[config.mk]
export PLATFORM = ihp-sg13g2
export DESIGN_NAME = game_score_ctrl
export DESIGN_NICKNAME = d
export VERILOG_FILES = /design/src/rtl/game_score_ctrl_pkg.sv /design/src/rtl/game_score_ctrl_edge_detect.sv /design/src/rtl/game_score_ctrl.sv
export SDC_FILE = /design/constraint.sdc
export NUM_CORES = 1
export LEC_CHECK = 0
export ABC_AREA = 1
export BUFFER_PORTS_ARGS = -buffer_cell sg13g2_buf_2
export CAP_MARGIN = 20
export CORE_MARGIN = 35
export CORE_UTILIZATION = 55
export CTS_BUF_LIST = sg13g2_buf_16
export DETAILED_ROUTE_END_ITERATION = 8
export PLACE_DENSITY_LB_ADDON = 0.12
export SKIP_CTS_REPAIR_TIMING = 1
export SLEW_MARGIN = 20
export SYNTH_ARGS = -nofsm -noshare
export SYNTH_HDL_FRONTEND = slang
export SYNTH_SLANG_ARGS = --single-unit
[constraint.sdc]
create_clock -name CLOCK_50 -period 2 [get_ports CLOCK_50]
set_input_delay 0.2 -clock CLOCK_50 [delete_from_list [all_inputs] [get_ports CLOCK_50]]
set_output_delay 0.2 -clock CLOCK_50 [all_outputs]
set_load 0.02 [all_outputs]
[src/rtl/game_score_ctrl_pkg.sv]
// Shared game definitions: FSM states, default game limits, display codes.
package game_score_ctrl_pkg;

  typedef enum logic [1:0] {
    ST_IDLE = 2'd0,
    ST_PLAY = 2'd1,
    ST_OVER = 2'd2,
    ST_QUIT = 2'd3
  } game_state_e;

  localparam int         MAX_SCORE_DEF = 32;
  localparam int         LIVES_DEF     = 10;
  localparam int         SCORE_W       = 6;
  localparam int         LEDR_W        = 10;
  localparam logic [3:0] HEX_BLANK     = 4'hF;
  localparam logic [3:0] MODE_MAX      = 4'd9;

  // Modes above 9 have no decimal digit, so they fall back to mode 0.
  function automatic logic [3:0] clamp_mode(input logic [3:0] m);
    return (m > MODE_MAX) ? 4'd0 : m;
  endfunction

endpackage

[src/rtl/game_score_ctrl_edge_detect.sv]
// Rising-edge detector: one register stage, a held level yields one pulse.
module edge_detect (
  input  logic clk,
  input  logic resetn,
  input  logic sig,
  output logic pulse
);

  logic sig_d;
  logic sig_q;

  // Next value of the history stage is simply the current level.
  always_comb begin
    sig_d = sig;
  end

  // History register, cleared by the synchronous reset.
  always_ff @(posedge clk) begin
    if (!resetn) sig_q <= 1'b0;
    else         sig_q <= sig_d;
  end

  assign pulse = sig & ~sig_q;

endmodule

[src/rtl/game_score_ctrl.sv]
// Score / lives controller for the tile-matching game with registered
// display outputs (mode digit, score digits, lives bar on LEDR).
module game_score_ctrl
  import game_score_ctrl_pkg::*;
#(
  parameter int MAX_SCORE = MAX_SCORE_DEF,
  parameter int LIVES     = LIVES_DEF,
  parameter int BLINK_DIV = 25_000_000
) (
  input  logic              CLOCK_50,
  input  logic              resetn,
  input  logic              start,
  input  logic              match,
  input  logic              miss,
  input  logic              quit,
  input  logic [3:0]        mode,
  output logic              ingameOn,
  output logic              gameOver,
  output logic              userquit,
  output logic [3:0]        hex0hldr,
  output logic [3:0]        hex4hldr,
  output logic [3:0]        hex5hldr,
  output logic [LEDR_W-1:0] ledrhldr
);

  localparam int LIVES_W = $clog2(LIVES + 1);
  localparam int CNT_W   = (BLINK_DIV > 1) ? $clog2(BLINK_DIV) : 1;
  localparam logic [SCORE_W-1:0] SCORE_WIN  = SCORE_W'(MAX_SCORE);
  localparam logic [LIVES_W-1:0] LIVES_FULL = LIVES_W'(LIVES);
  localparam logic [CNT_W-1:0]   CNT_LAST   = CNT_W'(BLINK_DIV - 1);

  logic start_ev, match_ev, miss_ev, quit_ev;

  edge_detect u_start (.clk(CLOCK_50), .resetn(resetn), .sig(start), .pulse(start_ev));
  edge_detect u_match (.clk(CLOCK_50), .resetn(resetn), .sig(match), .pulse(match_ev));
  edge_detect u_miss  (.clk(CLOCK_50), .resetn(resetn), .sig(miss),  .pulse(miss_ev));
  edge_detect u_quit  (.clk(CLOCK_50), .resetn(resetn), .sig(quit),  .pulse(quit_ev));

  game_state_e        state_d, state_q;
  logic [SCORE_W-1:0] score_d, score_q;
  logic [LIVES_W-1:0] lives_d, lives_q;
  logic [3:0]         mode_d, mode_q;
  logic               win_d, win_q;
  logic [CNT_W-1:0]   blink_cnt_d, blink_cnt_q;
  logic               blink_on_d, blink_on_q;

  logic              ingame_d, ingame_q;
  logic              over_d, over_q;
  logic              quit_d, quit_q;
  logic [3:0]        hex0_d, hex0_q;
  logic [3:0]        hex4_d, hex4_q;
  logic [3:0]        hex5_d, hex5_q;
  logic [LEDR_W-1:0] ledr_d, ledr_q;
  logic [LEDR_W-1:0] lives_bar;

  // Game FSM and counters: quit wins over everything except while already quit.
  always_comb begin
    state_d     = state_q;
    score_d     = score_q;
    lives_d     = lives_q;
    mode_d      = mode_q;
    win_d       = win_q;
    blink_cnt_d = blink_cnt_q;
    blink_on_d  = blink_on_q;
    if (quit_ev && state_q != ST_QUIT) begin
      state_d = ST_QUIT;
    end else begin
      case (state_q)
        ST_IDLE, ST_OVER, ST_QUIT: begin
          if (start_ev) begin
            state_d = ST_PLAY;
            score_d = '0;
            lives_d = LIVES_FULL;
            mode_d  = clamp_mode(mode);
            win_d   = 1'b0;
          end
        end
        ST_PLAY: begin
          if (match_ev && score_q != SCORE_WIN) score_d = score_q + SCORE_W'(1);
          if (miss_ev && lives_q != '0)         lives_d = lives_q - LIVES_W'(1);
          if (score_d == SCORE_WIN) begin
            state_d = ST_OVER;
            win_d   = 1'b1;
          end else if (lives_d == '0) begin
            state_d = ST_OVER;
            win_d   = 1'b0;
          end
        end
        default: state_d = ST_IDLE;
      endcase
    end
    if (state_q == ST_OVER && state_d == ST_OVER) begin
      if (blink_cnt_q == CNT_LAST) begin
        blink_cnt_d = '0;
        blink_on_d  = ~blink_on_q;
      end else begin
        blink_cnt_d = blink_cnt_q + CNT_W'(1);
      end
    end else begin
      blink_cnt_d = '0;
      blink_on_d  = 1'b0;
    end
  end

  // Display values derived from next-state so outputs change with the state.
  always_comb begin
    lives_bar = '0;
    for (int i = 0; i < LEDR_W; i++) lives_bar[i] = (i < int'(lives_d));
    ingame_d = (state_d == ST_PLAY);
    over_d   = (state_d == ST_OVER);
    quit_d   = (state_d == ST_QUIT);
    hex0_d   = mode_d;
    hex4_d   = score_d[3:0];
    hex5_d   = {2'b00, score_d[5:4]};
    ledr_d   = lives_bar;
    case (state_d)
      ST_QUIT: begin
        hex0_d = HEX_BLANK;
        hex4_d = HEX_BLANK;
        hex5_d = HEX_BLANK;
        ledr_d = '0;
      end
      ST_OVER: ledr_d = (win_d || blink_on_d) ? '1 : '0;
      default: ledr_d = lives_bar;
    endcase
  end

  // All state and output registers with synchronous active-low reset.
  always_ff @(posedge CLOCK_50) begin
    if (!resetn) begin
      state_q     <= ST_IDLE;
      score_q     <= '0;
      lives_q     <= LIVES_FULL;
      mode_q      <= '0;
      win_q       <= 1'b0;
      blink_cnt_q <= '0;
      blink_on_q  <= 1'b0;
      ingame_q    <= 1'b0;
      over_q      <= 1'b0;
      quit_q      <= 1'b0;
      hex0_q      <= '0;
      hex4_q      <= '0;
      hex5_q      <= '0;
      ledr_q      <= '1;
    end else begin
      state_q     <= state_d;
      score_q     <= score_d;
      lives_q     <= lives_d;
      mode_q      <= mode_d;
      win_q       <= win_d;
      blink_cnt_q <= blink_cnt_d;
      blink_on_q  <= blink_on_d;
      ingame_q    <= ingame_d;
      over_q      <= over_d;
      quit_q      <= quit_d;
      hex0_q      <= hex0_d;
      hex4_q      <= hex4_d;
      hex5_q      <= hex5_d;
      ledr_q      <= ledr_d;
    end
  end

  assign ingameOn = ingame_q;
  assign gameOver = over_q;
  assign userquit = quit_q;
  assign hex0hldr = hex0_q;
  assign hex4hldr = hex4_q;
  assign hex5hldr = hex5_q;
  assign ledrhldr = ledr_q;

endmodule

Word-level counts from Yosys, hierarchy flattened --
Index checks and enable logic that the tools add are counted.
Word-level totals: flip-flop bits (word level) 72, latch bits 0, RAM bits 0, bits in read-only memories 0, input bits 10, output and inout port bits 25, logic and storage cells 96, memories 0
Cells by class: $add $sub $neg 3, $mul 0, divide/modulo/power cells 0, $lt $le $gt $ge 11, equality and inequality tests 10, shift-type cells 0, muxes and demuxes 33, bitwise operators 11, reductions and logical operators 10
Operators by type and width (count):
- two-way mux 4 bit | 12
- two-way mux 6 bit | 5
- adder 25 x 1 -> 25 bit, second input constant | 1
- == test 25 bit, second input constant | 1
- one-hot mux 10 bit (2 select lines) | 1
- < comparator 3 x 4 -> 1 bit, first input constant | 4
- one-hot mux 6 bit (2 select lines) | 1
- two-way mux 10 bit | 1
- == test 2 bit, second input constant | 4
- < comparator 1 x 4 -> 1 bit, first input constant | 2
- < comparator 2 x 4 -> 1 bit, first input constant | 2
- < comparator 4 bit, first input constant | 2
- two-way mux 2 bit | 4
- one-hot mux 4 bit (2 select lines) | 1
- NOT 1 bit | 7
- adder 6 x 1 -> 6 bit, second input constant | 1
- == test 6 bit, second input constant | 1
- two-way mux 1 bit | 6
- inequality test 6 bit, second input constant | 1
- OR reduction 3 bit | 2
- AND 1 bit | 4
- == test 2 x 1 -> 1 bit, second input constant | 2
- > comparator 4 bit, second input constant | 1
- logical AND 1 bit | 4
- 8 further kinds | 8

Depth between registers and ports, before layout --
Gate-level depths: netlist of run 1.
depth in word-level cells 17, gate-level depth with buffers 18, mapped depth without buffers 17

Cells and area by module --
A second synthesis of run 1 with hierarchy kept.
Unflattened totals: cell total of the unflattened synthesis 378, area, all modules 5985.4 sq um
Modules (own cells, without submodules):
- game_score_ctrl | times used 1, cells an instance 354, area an instance 5615.3 sq um, seq. area each 3233.3 sq um
- edge_detect | times used 4, cells an instance 6, area an instance 92.5 sq um, seq. area each 49.0 sq um

Worst setup path before layout of run 1 --
Ideal clock, no wire load.
kind in2reg, from input port match, to register blink_cnt_q[10], library setup time 0.129 ns, arrival 1.473 ns, data required time 1.871 ns, slack 0.398 ns, stages 17, buffers on the path 1, cells stage by stage inv_2 > nor2_2 > nand4_1 > nor2_2 > nand3_1 > nand2_1 > nand3_1 > nand2_1 > nand2_2 > nand2_2 > inv_2 > nor2_2 > inv_2 > nor3_2 > inv_4 > buf_8 > nor3_1
Between the ends: longest elaborated chain between the ends 13
Ends and longest elaborated chain:
- start, declared | line game_score_ctrl.sv:13 | input logic match,
- AND 1 bit | line game_score_ctrl_edge_detect.sv:23 | assign pulse = sig & ~sig_q;
- logical AND 1 bit | line game_score_ctrl.sv:79 | if (match_ev && score_q != SCORE_WIN) score_d = score_q + SCORE_W'(1);
- two-way mux 6 bit | line game_score_ctrl.sv:79
- two-way mux 6 bit | line game_score_ctrl.sv:68 | case (state_q)
- two-way mux 6 bit | line game_score_ctrl.sv:65 | if (quit_ev && state_q != ST_QUIT) begin
- == test 6 bit | line game_score_ctrl.sv:81 | if (score_d == SCORE_WIN) begin
- two-way mux 2 bit | line game_score_ctrl.sv:81
- one-hot mux 2 bit (2 select lines) | line game_score_ctrl.sv:68
- two-way mux 2 bit | line game_score_ctrl.sv:65
- == test 2 bit | line game_score_ctrl.sv:92 | if (state_q == ST_OVER && state_d == ST_OVER) begin
- logical AND 1 bit | line game_score_ctrl.sv:92
- NOT 1 bit (no line)
- OR reduction 3 bit (no line)
- end signal, assigned | line game_score_ctrl.sv:151 | blink_cnt_q <= blink_cnt_d;
- end, declared | line game_score_ctrl.sv:44 | logic [CNT_W-1:0] blink_cnt_d, blink_cnt_q;
Every way passes these cells. The select of a mux whose other input is x is not followed. A chain may end at the register's enable or synchronous reset.

Final worst setup path of run 1 --
from register lives_q[1], to register blink_cnt_q[1]
Between the ends: longest elaborated chain between the ends 14, elaborated cells between the ends (all ways) 15, classes of those cells add/sub (1); eq/ne (1); mux (7); bitwise (1); reduce/logical (5)
Ends and longest elaborated chain:
- start, declared | line game_score_ctrl.sv:41 | logic [LIVES_W-1:0] lives_d, lives_q;
- start signal, assigned | line game_score_ctrl.sv:148 | lives_q <= lives_d;
- branches (longest 2 deep; another with subtractor 4 x 1 -> 4 bit)
- two-way mux 4 bit * | line game_score_ctrl.sv:80 | if (miss_ev && lives_q != '0) lives_d = lives_q - LIVES_W'(1);
- two-way mux 4 bit * | line game_score_ctrl.sv:68
- two-way mux 4 bit * | line game_score_ctrl.sv:65
- zero test 4 bit * | line game_score_ctrl.sv:84 | end else if (lives_d == '0) begin
- two-way mux 2 bit * | line game_score_ctrl.sv:84
- two-way mux 2 bit * | line game_score_ctrl.sv:81
- one-hot mux 2 bit (2 select lines) * | line game_score_ctrl.sv:68
- two-way mux 2 bit * | line game_score_ctrl.sv:65
- == test 2 bit * | line game_score_ctrl.sv:92
- logical AND 1 bit * | line game_score_ctrl.sv:92
- NOT 1 bit (no line) *
- OR reduction 3 bit (no line) *
Mark *: on every way between the ends. The select of a mux whose other input is x is not followed.

==> results of run 1 <==
-- state kept, by name, indices dropped and copies added, names as in the netlist, 2 cells and up --
register,flops
blink_cnt_q,25
hex0hldr,4
hex4hldr,4
hex5hldr,3
ledrhldr,10
lives_q,4
mode_q,4
score_q,6
state_q,2
-- power by group --
part | internal, mW | switching, mW
logic | 0.0572 | 0.115
registers | 1.94 | 0.0108
clock network | 1.24 | 0.480
total | 3.23 | 0.606
-- kinds of logic after synthesis --
| group | Yosys count | share of synthesized area (%) |
|---|---|---|
| AND/OR/NAND/NOR | 214 | 31.1 |
| flip-flops | 70 | 56.7 |
| buffers and inverters | 60 | 6.33 |
| AO/OA/AOI/OAI | 29 | 4.61 |
| XOR/XNOR | 5 | 1.20 |
| other | 1 | 0.120 |
-- routing by layer --
metal | GRT usage (%) | vias to the layer above | routed length (microns)
Metal2 | 11.5 | 1112 | 5360
Metal5 | 0 | - | 0
Metal3 | 7.24 | 52 | 4340
Metal4 | 0 | 0 | 270
Metal1 | - | 1484 | -
-- final cells by class --
cell class / instances / area (sq um)
fill: 505 / 2880
clock buffer: 17 / 771
sequential: 70 / 3430
multi-input combinational: 248 / 2250
timing repair buffer: 55 / 492
tie: 70 / 508
inverter: 53 / 299
clock inverter: 10 / 54.4
-- how the worst max path moves through the flow --
| stage | slack (ns) | start | depth (start not counted) | to |
|---|---|---|---|---|
| global route | -0.02 | lives_q[1] | 16 | blink_cnt_q[21] |
| finish | 0.19 | lives_q[1] | 16 | blink_cnt_q[1] |
| global placement | 0.16 | match | 18 | blink_cnt_q[19] |
| CTS | 0.08 | u_match.sig_q | 16 | blink_cnt_q[1] |
| floorplan | 0.40 | match | 17 | blink_cnt_q[10] |
| detailed placement | -0.008 | match | 16 | blink_cnt_q[1] |
-- through the flow --
stage	TNS, ns	setup WS [ns]	cells	total power [mW]	hold slack (ns)
detailed placement	-0.00844	-0.00844	490	2.13	0.270
global route	-0.0333	-0.0200	523	3.96	0.0857
finish	0	0.188	523	3.84	0.137
CTS	0	0.0779	517	3.86	0.122
global placement	0	0.161	490	2.13	0.268
floorplan	0	0.398	448	2.07	0.255
-- worst max-delay path: cells and delay by family (launching register included) --
kind            cells  cell delay, ns
compound gates      1            0.15
flops               1            0.22
buf+inv             5            0.35
simple gates       10            0.95
-- cells in the mapped netlist, types with 5 or more instances --
library cell,n
sg13g2_nor2_1,50
sg13g2_nor3_1,23
sg13g2_nand4_1,7
sg13g2_inv_1,49
sg13g2_a21oi_1,11
sg13g2_nand2b_1,18
sg13g2_nor3_2,11
sg13g2_dfrbpq_1,70
sg13g2_o21ai_1,11
sg13g2_nand2_1,60
sg13g2_nand3_1,24
sg13g2_a22oi_1,6
sg13g2_buf_1,5
==> flow_summary.toml, run 1 <==
[synthesis]
cell_types_occupying_the_most_area_after_synthesis = "sg13g2_dfrbpq_1 (57%), sg13g2_nand2_1 (7.2%), sg13g2_nor2_1 (6.0%)"
synthesis.yosys.warnings = 1
post_synth_inst_count = 379
yosys.cell_types.count = 29
synth.ff_latch_count = 70
synth_top_area_cell = "sg13g2_dfrbpq_1"
synth.avg_cell_area_sq_um = 16.0
synth-seq-area-share_pct = 56.7
synth_top_flop_cell = "sg13g2_dfrbpq_1"
netlist_area_sq_um = 6050
synth.top_cell.area_share_pct = 56.7

[clock_tree]
clkSlewWorstSetupHoldPaths_ns = 0.02
cts-buffers-inserted = 17
clockRootBuffer = "sg13g2_buf_16"
htree_num_levels = 4
clk-insertion-delay-late_ns = 0.22
clock_sink_count = 70
maximum_root_to_sink_buffer_count = 2
tritoncts = "built"

[outcome]
failing_checks = "fanout limit"
status = "complete, but fails checks"

[critical_path]
critical_path.reg2reg.startpoint = "lives_q[1]"
worst-path-max-fanout = 7
slowest_delay_ns = 0.22
reg2regPathDepth = 16
crit_chain = "nor3_2 > inv_1 > o21ai_1 > nand2_1 > nor3_1 > nand2_1 > nand2_1 > nand2_2 > nand2_2 > inv_2 > nor2_2 > inv_2 > nor3_2 > inv_4 > buf_2 > nor3_1"
r2r_slack_ns = 0.19
worst-endpoint-required_ns = 2.07
critical_path.slowest_cell = "sg13g2_dfrbpq_1"
criticalPathCategory = "reg2reg"
worst_r2r_endpoint = "blink_cnt_q[1]"
kind_of_start_point_of_the_critical_path = "flop"
setup.worst_path.end_class = "flop"
timing.critical_path.arrival_ns = 1.88
timing.critical_path.mode_cell = "sg13g2_nand2_1"

[cells_and_area]
post_layout_instance_area_sq_um = 7800
antennaDiodeCount = 0
fin_util_pct = 73.1
finalNetCount = 525
drive_gt1_share_pct = 15.9
syn2layout_area_growth_pct = 29.0
final_cell_mix = "sg13g2_dfrbpq_1 (70), sg13g2_tiehi (70), sg13g2_inv_1 (59), sg13g2_nand2_1 (59), sg13g2_nor2_1 (50)"

[floorplanning]
die_area_sq_um = 30600
std_cell_rows = 27
die_y_microns = 175
ports_placed_on_the_boundary = 35
chipWidth_microns = 175
start_util_pct = 56.7
core_region_area_sq_um = 10700
taps = 0

[timing]
worstMarginPinSlew_ns = 0.224
slew_headroom_pct = 91.1
maxClockFrequency_ghz = 0.552
final_min_period_over_clock_period_pct = 90.6
final_number_of_max_transition_violations = 0
finalSetupViolCount = 0
skew_ns = 0.0168
layout_min_cycle_time_ns = 1.81
number_of_max_fanout_violations_in_the_final_report = 1
report.final.hold_viol_count = 0

[routing]
detail_route.iter0.violations = 128
detail-route-antenna-nets = 0
drt-vias-per-instance = 5.06
wire_per_inst_microns = 19.1
detailedRoute.firstPassIterationCount = 4
drt_wl_total_mm = 9.97
num_vias = 2648
route.detailed.drc = 0

[power]
vdd.ir_drop.worst_uv = 7280
leakagePower_nw = 225
power_density_relative_to_cell_area_nw_per_um2 = 492

[global_routing]
grt_pass1_wl_mm = 16.3
via_count_of_the_first_global_routing_pass = 2699
antenna_found_initial = 0
maximum_number_of_pins_on_one_net_before_global_route_repair = 17
globalRouteOverflowTotal = 0
grt_util_all_layers_pct = 4.57

[min_path]
worstHoldPathCells = 3
worst_hold_path.endpoint = "u_miss.sig_q"
worst_hold_startpoint = "miss"
min_path_type = "in2reg"

[placed_design]
io_buffer_count = 34
gp_congestion = 0.494
post-dp-hpwl_mm = 7.79
postPlaceCellArea_sq_um = 6890

[job]
maxCapViolCount = 0
(Power assumes the default switching activity.)
==> run 2: changes to the inputs <==
--- a/config.mk
+++ b/config.mk
@@ -10,9 +10,11 @@
 export CAP_MARGIN = 20
 export CORE_MARGIN = 35
 export CORE_UTILIZATION = 55
-export CTS_BUF_LIST = sg13g2_buf_16
+export CTS_BUF_LIST = sg13g2_buf_8
+export CTS_CLUSTER_SIZE = 6
 export DETAILED_ROUTE_END_ITERATION = 8
 export PLACE_DENSITY_LB_ADDON = 0.12
+export REMOVE_ABC_BUFFERS = 1
 export SKIP_CTS_REPAIR_TIMING = 1
 export SLEW_MARGIN = 20
 export SYNTH_ARGS = -nofsm -noshare
==> flow_summary.toml, run 2 (synthesis gave the netlist of run 1 again) <==
[power]
power_density_relative_to_cell_area_nw_per_um2 = 424
power_frac_seq_pct = 62.2
vdd.ir_drop.worst_uv = 4720
comb_power_share_pct = 5.5
sw_pwr_mw = 0.503
p_int_mw = 2.62
p_sw_share_pct = 16.1
leakagePower_nw = 244
share_of_power_burned_in_the_clock_network_pct = 32.3
design_power_total_mw = 3.13

[min_path]
worstHoldPathCells = 3
min_path_type = "in2reg"

[critical_path]
timing.critical_path.from = "score_q[1]"
slowest_delay_ns = 0.23
setup.worst_path.end_class = "flop"
criticalPathCategory = "reg2reg"
critical_path.slowest_cell = "sg13g2_dfrbpq_1"
crit_chain = "nand4_1 > buf_4 > nor2_2 > nand3_1 > nand2_1 > nand3_1 > nand2_1 > nand2_2 > nand2_2 > inv_2 > nor2_2 > inv_2 > nor3_2 > inv_4 > buf_1 > nor3_1"
worstSetupEndpoint = "blink_cnt_q[16]"
critical_path.reg2reg.startpoint = "score_q[1]"
worst-path-max-fanout = 8
worst_r2r_endpoint = "blink_cnt_q[16]"
worst-endpoint-required_ns = 2.09
kind_of_start_point_of_the_critical_path = "flop"
reg2regPathDepth = 16
r2r_slack_ns = 0.22
timing.critical_path.arrival_ns = 1.87

[outcome]
failing_checks = "fanout limit"
status = "complete, but fails checks"

[clock_tree]
clkSlewWorstSetupHoldPaths_ns = 0.03
tritoncts = "built"
htree_num_levels = 4
clock_sink_count = 70
cts-buffers-inserted = 17
maximum_root_to_sink_buffer_count = 2
clk-insertion-delay-late_ns = 0.23
clockRootBuffer = "sg13g2_buf_8"

[timing]
maxClockFrequency_ghz = 0.560
report.final.hold_viol_count = 0
number_of_max_fanout_violations_in_the_final_report = 1
worstMarginPinSlew_ns = 0.234
finalSetupViolCount = 0
whs_ns = 0.125
skew_ns = 0.00538
slew_headroom_pct = 90.7
final_min_period_over_clock_period_pct = 89.2
final_number_of_max_transition_violations = 0
layout_min_cycle_time_ns = 1.78

[routing]
route.detailed.drc = 0
drt-vias-per-instance = 5.03
wire_per_inst_microns = 18.2
detail_route.iter0.violations = 120
drt_wl_total_mm = 9.50
detail-route-antenna-nets = 0
wl_metal2_mm = 4.91
num_vias = 2623
metal3_length_mm = 4.36
detailroute.wirelength.metal4_microns = 223
detailedRoute.firstPassIterationCount = 4

[global_routing]
grt_util_all_layers_pct = 4.41
grt_pass1_wl_mm = 15.7
maximum_number_of_pins_on_one_net_before_global_route_repair = 17
globalRouteOverflowTotal = 0
antenna_found_initial = 0
via_count_of_the_first_global_routing_pass = 2687

[cells_and_area]
post_layout_instance_area_sq_um = 7380
largest_reg_flops = 25
finalNetCount = 523
final_cell_mix = "sg13g2_dfrbpq_1 (70), sg13g2_tiehi (70), sg13g2_nand2_1 (60)"
syn2layout_area_growth_pct = 21.9
registers.top_by_ff_count = "blink_cnt_q"
drive_gt1_share_pct = 14.8
antennaDiodeCount = 0
fin_util_pct = 69.1
nFillCells = 518

[floorplanning]
chipWidth_microns = 175
ports_placed_on_the_boundary = 35
core_region_area_sq_um = 10700
taps = 0
die_y_microns = 175
std_cell_rows = 27
die_area_sq_um = 30600
start_util_pct = 56.7

[placed_design]
postPlaceCellArea_sq_um = 6890
io_buffer_count = 34
gp_congestion = 0.507
post-dp-hpwl_mm = 7.60

[job]
maxCapViolCount = 0
==> run 2: cell types whose count changed in the layout (fill, tap and decap cells not counted), sizes merged <==
cell	previous run	this run
buf	72	70
==> run 2: layout make-up <==
class | instances | area, sq um | area share (%)
repair buffers | 53 | 455 | 6.17
inverters | 53 | 299 | 4.06
tie cells | 70 | 508 | 6.88
flip-flops and latches | 70 | 3430 | 46.5
multi-input cells | 248 | 2230 | 30.2
clock inverters | 10 | 54.4 | 0.738
clock buffers | 17 | 401 | 5.43
==> run 2: critical path, delay by kind of cell, from the launching register on <==
kind / cells / cell delay [ns]
simple gates: 11 / 1.00
buf+inv: 5 / 0.41
flops: 1 / 0.23
==> run 2: worst min path at each step <==
| stage | slack [ns] | to | from |
|---|---|---|---|
| 4_1_cts | 0.11 | u_miss.sig_q | miss |
| 6_report | 0.12 | u_miss.sig_q | miss |
| 3_5_place_dp | 0.27 | blink_cnt_q[0] | blink_cnt_q[0] |
| 3_3_place_gp | 0.27 | blink_cnt_q[0] | blink_cnt_q[0] |
| 5_1_grt | 0.11 | u_miss.sig_q | miss |
| 2_1_floorplan | 0.26 | blink_cnt_q[0] | blink_cnt_q[0] |
==> run 2: power groups by stage <==
stage	Clock (mW)	Sequential (mW)	Combinational (mW)
floorplan	0	1.98	0.0787
global placement	0	1.96	0.169
detailed placement	0	1.96	0.172
CTS	1.03	1.95	0.172
global route	1.09	1.95	0.195
finish	1.01	1.95	0.171
==> run 2: per-stage QoR <==
stage	instances	TNS, ns	worst slack, ns
final	521	0	0.215
after global routing	521	-0.000698	-0.000698
after CTS	518	0	0.0838
after detailed placement	491	-0.0265	-0.0120
after global placement	491	0	0.123
after floorplan	441	0	0.404
==> run 2: layer usage <==
metal   vias up  global-route usage (%)  part of all wire [%]
Metal1     1483                       -                     -
Metal2     1111                    10.9                    52
Metal3       29                    7.11                    46
Metal4        0                       0                   2.3
Metal5        -                       0                     0
==> run 3: changes to the inputs <==
--- a/config.mk
+++ b/config.mk
@@ -14,7 +14,6 @@
 export CTS_CLUSTER_SIZE = 6
 export DETAILED_ROUTE_END_ITERATION = 8
 export PLACE_DENSITY_LB_ADDON = 0.12
-export REMOVE_ABC_BUFFERS = 1
 export SKIP_CTS_REPAIR_TIMING = 1
 export SLEW_MARGIN = 20
 export SYNTH_ARGS = -nofsm -noshare
==> constraint.sdc (replaced) <==
create_clock -name CLOCK_50 -period 1.7 [get_ports CLOCK_50]
set_input_delay 0.17 -clock CLOCK_50 [delete_from_list [all_inputs] [get_ports CLOCK_50]]
set_output_delay 0.17 -clock CLOCK_50 [all_outputs]
set_load 0.1 [all_outputs]
==> flow_summary.toml, run 3 (synthesis gave the netlist of run 1 again) <==
[routing]
drt_wl_total_mm = 10.3
route.detailed.drc = 0
detailedRoute.firstPassIterationCount = 4
detail-route-antenna-nets = 0
num_vias = 2776
drt-vias-per-instance = 5.06
detail_route.iter0.violations = 168
wire_per_inst_microns = 18.8

[placed_design]
gp_congestion = 0.495
postPlaceCellArea_sq_um = 6980
placedCellCount = 501
post-dp-hpwl_mm = 7.61
io_buffer_count = 34

[cells_and_area]
syn2layout_area_growth_pct = 28.0
finalNetCount = 551
largest_reg_flops = 25
final_cell_mix = "sg13g2_dfrbpq_1 (70), sg13g2_tiehi (70), sg13g2_inv_1 (58), sg13g2_nand2_1 (58), sg13g2_nor2_1 (48)"
post_layout_instance_area_sq_um = 7750
registers.top_by_ff_count = "blink_cnt_q"
drive_gt1_share_pct = 18.6
final-instance-count-excl-fill = 549
antennaDiodeCount = 0
nFillCells = 521

[critical_path]
worst-path-max-fanout = 4
reg2regPathDepth = 19
timing.critical_path.arrival_ns = 1.86
r2r_slack_ns = -0.05
worst-endpoint-required_ns = 1.81
criticalPathCategory = "reg2reg"
kind_of_start_point_of_the_critical_path = "flop"
setup.worst_path.end_class = "flop"

[clock_tree]
clock_sink_count = 70
maximum_root_to_sink_buffer_count = 2
clkSlewWorstSetupHoldPaths_ns = 0.03
htree_num_levels = 4
clk-insertion-delay-late_ns = 0.23
cts-buffers-inserted = 17
clockRootBuffer = "sg13g2_buf_8"
tritoncts = "built"

[timing]
finalSetupViolCount = 1
skew_ns = 0.00316
report.final.hold_viol_count = 0
final_number_of_max_transition_violations = 0
layout_min_cycle_time_ns = 1.75
layout_setup_ws_ns = -0.0482
slew_headroom_pct = 91.0
number_of_max_fanout_violations_in_the_final_report = 1
rsz0062_at_grt = "true"
worstMarginPinSlew_ns = 0.225
maxClockFrequency_ghz = 0.572
final_min_period_over_clock_period_pct = 103

[floorplanning]
ports_placed_on_the_boundary = 35
die_area_sq_um = 30600
die_y_microns = 175
chipWidth_microns = 175
taps = 0
std_cell_rows = 27
start_util_pct = 56.7
core_region_area_sq_um = 10700

[min_path]
min_path_type = "in2reg"
worstHoldPathCells = 3

[power]
design_power_total_mw = 3.84
power_density_relative_to_cell_area_nw_per_um2 = 495
vdd.ir_drop.worst_uv = 5450
leakagePower_nw = 218

[global_routing]
grt_util_all_layers_pct = 4.45
globalRouteOverflowTotal = 0
antenna_found_initial = 0
grt_pass1_wl_mm = 15.8
maximum_number_of_pins_on_one_net_before_global_route_repair = 17
via_count_of_the_first_global_routing_pass = 2720

[outcome]
status = "complete, but fails checks"
failing_checks = "fanout limit, setup timing"

[job]
maxCapViolCount = 0
run 3: cell count changes in the layout (fill, tap and decap cells not counted), sizes merged:
cell and delta:
buf +28
run 3: worst max-delay path: stages (launching register included):
cell,delay (ns)
sg13g2_dfrbpq_1,0.17
sg13g2_nor2_2,0.09
sg13g2_nand4_1,0.10
sg13g2_buf_2,0.12
sg13g2_buf_1,0.07
sg13g2_buf_2,0.07
sg13g2_buf_2,0.07
sg13g2_buf_1,0.07
sg13g2_buf_1,0.07
sg13g2_buf_1,0.07
sg13g2_buf_1,0.07
sg13g2_buf_1,0.06
sg13g2_buf_1,0.06
sg13g2_buf_1,0.06
sg13g2_buf_1,0.06
sg13g2_buf_1,0.07
sg13g2_and2_1,0.08
sg13g2_a22oi_1,0.12
sg13g2_nor2_2,0.06
sg13g2_nand2b_1,0.08
run 3: path summary, 6_finish.rpt:
path                       start        endpoint
setup / recovery   u_match.sig_q     hex4hldr[2]
hold / removal              miss    u_miss.sig_q
setup reg to reg   u_match.sig_q     hex4hldr[2]
hold reg to reg   blink_cnt_q[0]  blink_cnt_q[0]
run 3: cell type report:
cell class                      instances  area, sq um  area share (%)
Tie cell                               70          508            6.56
Clock buffer                           17          401            5.18
Multi-Input combinational cell        248         2320            29.9
Inverter                               53          301            3.89
Sequential cell                        70         3430            44.3
Timing Repair Buffer                   81          735            9.49
Clock inverter                         10         54.4           0.703
run 3: through the flow:
stage          utilization [%]  hold slack [ns]  TNS, ns  worst slack, ns
2_1_floorplan                -            0.249        0            0.106
3_3_place_gp              65.4            0.275  -0.0965          -0.0283
3_5_place_dp              65.4            0.274    -1.33          -0.0900
4_1_cts                   69.7           0.0783  -0.0551          -0.0234
5_1_grt                   72.5           0.0715    -5.35           -0.182
6_report                  72.5           0.0904  -0.0482          -0.0482
run 3: report_power, final:
part / total (mW) / internal (mW) / switching, mW
sequential: 2.29 / 2.28 / 0.0126
combinational: 0.354 / 0.0774 / 0.277
clock: 1.19 / 0.744 / 0.449
total: 3.84 / 3.10 / 0.739
run 3: layer usage:
layer | wire length [microns] | part of all wire (%) | global-route usage, % | up-vias
Metal1 | - | - | - | 1545
Metal2 | 5580 | 54 | 11.0 | 1190
Metal3 | 4560 | 44 | 7.21 | 41
Metal4 | 177 | 1.7 | 0 | 0
Metal5 | 0 | 0 | 0 | -
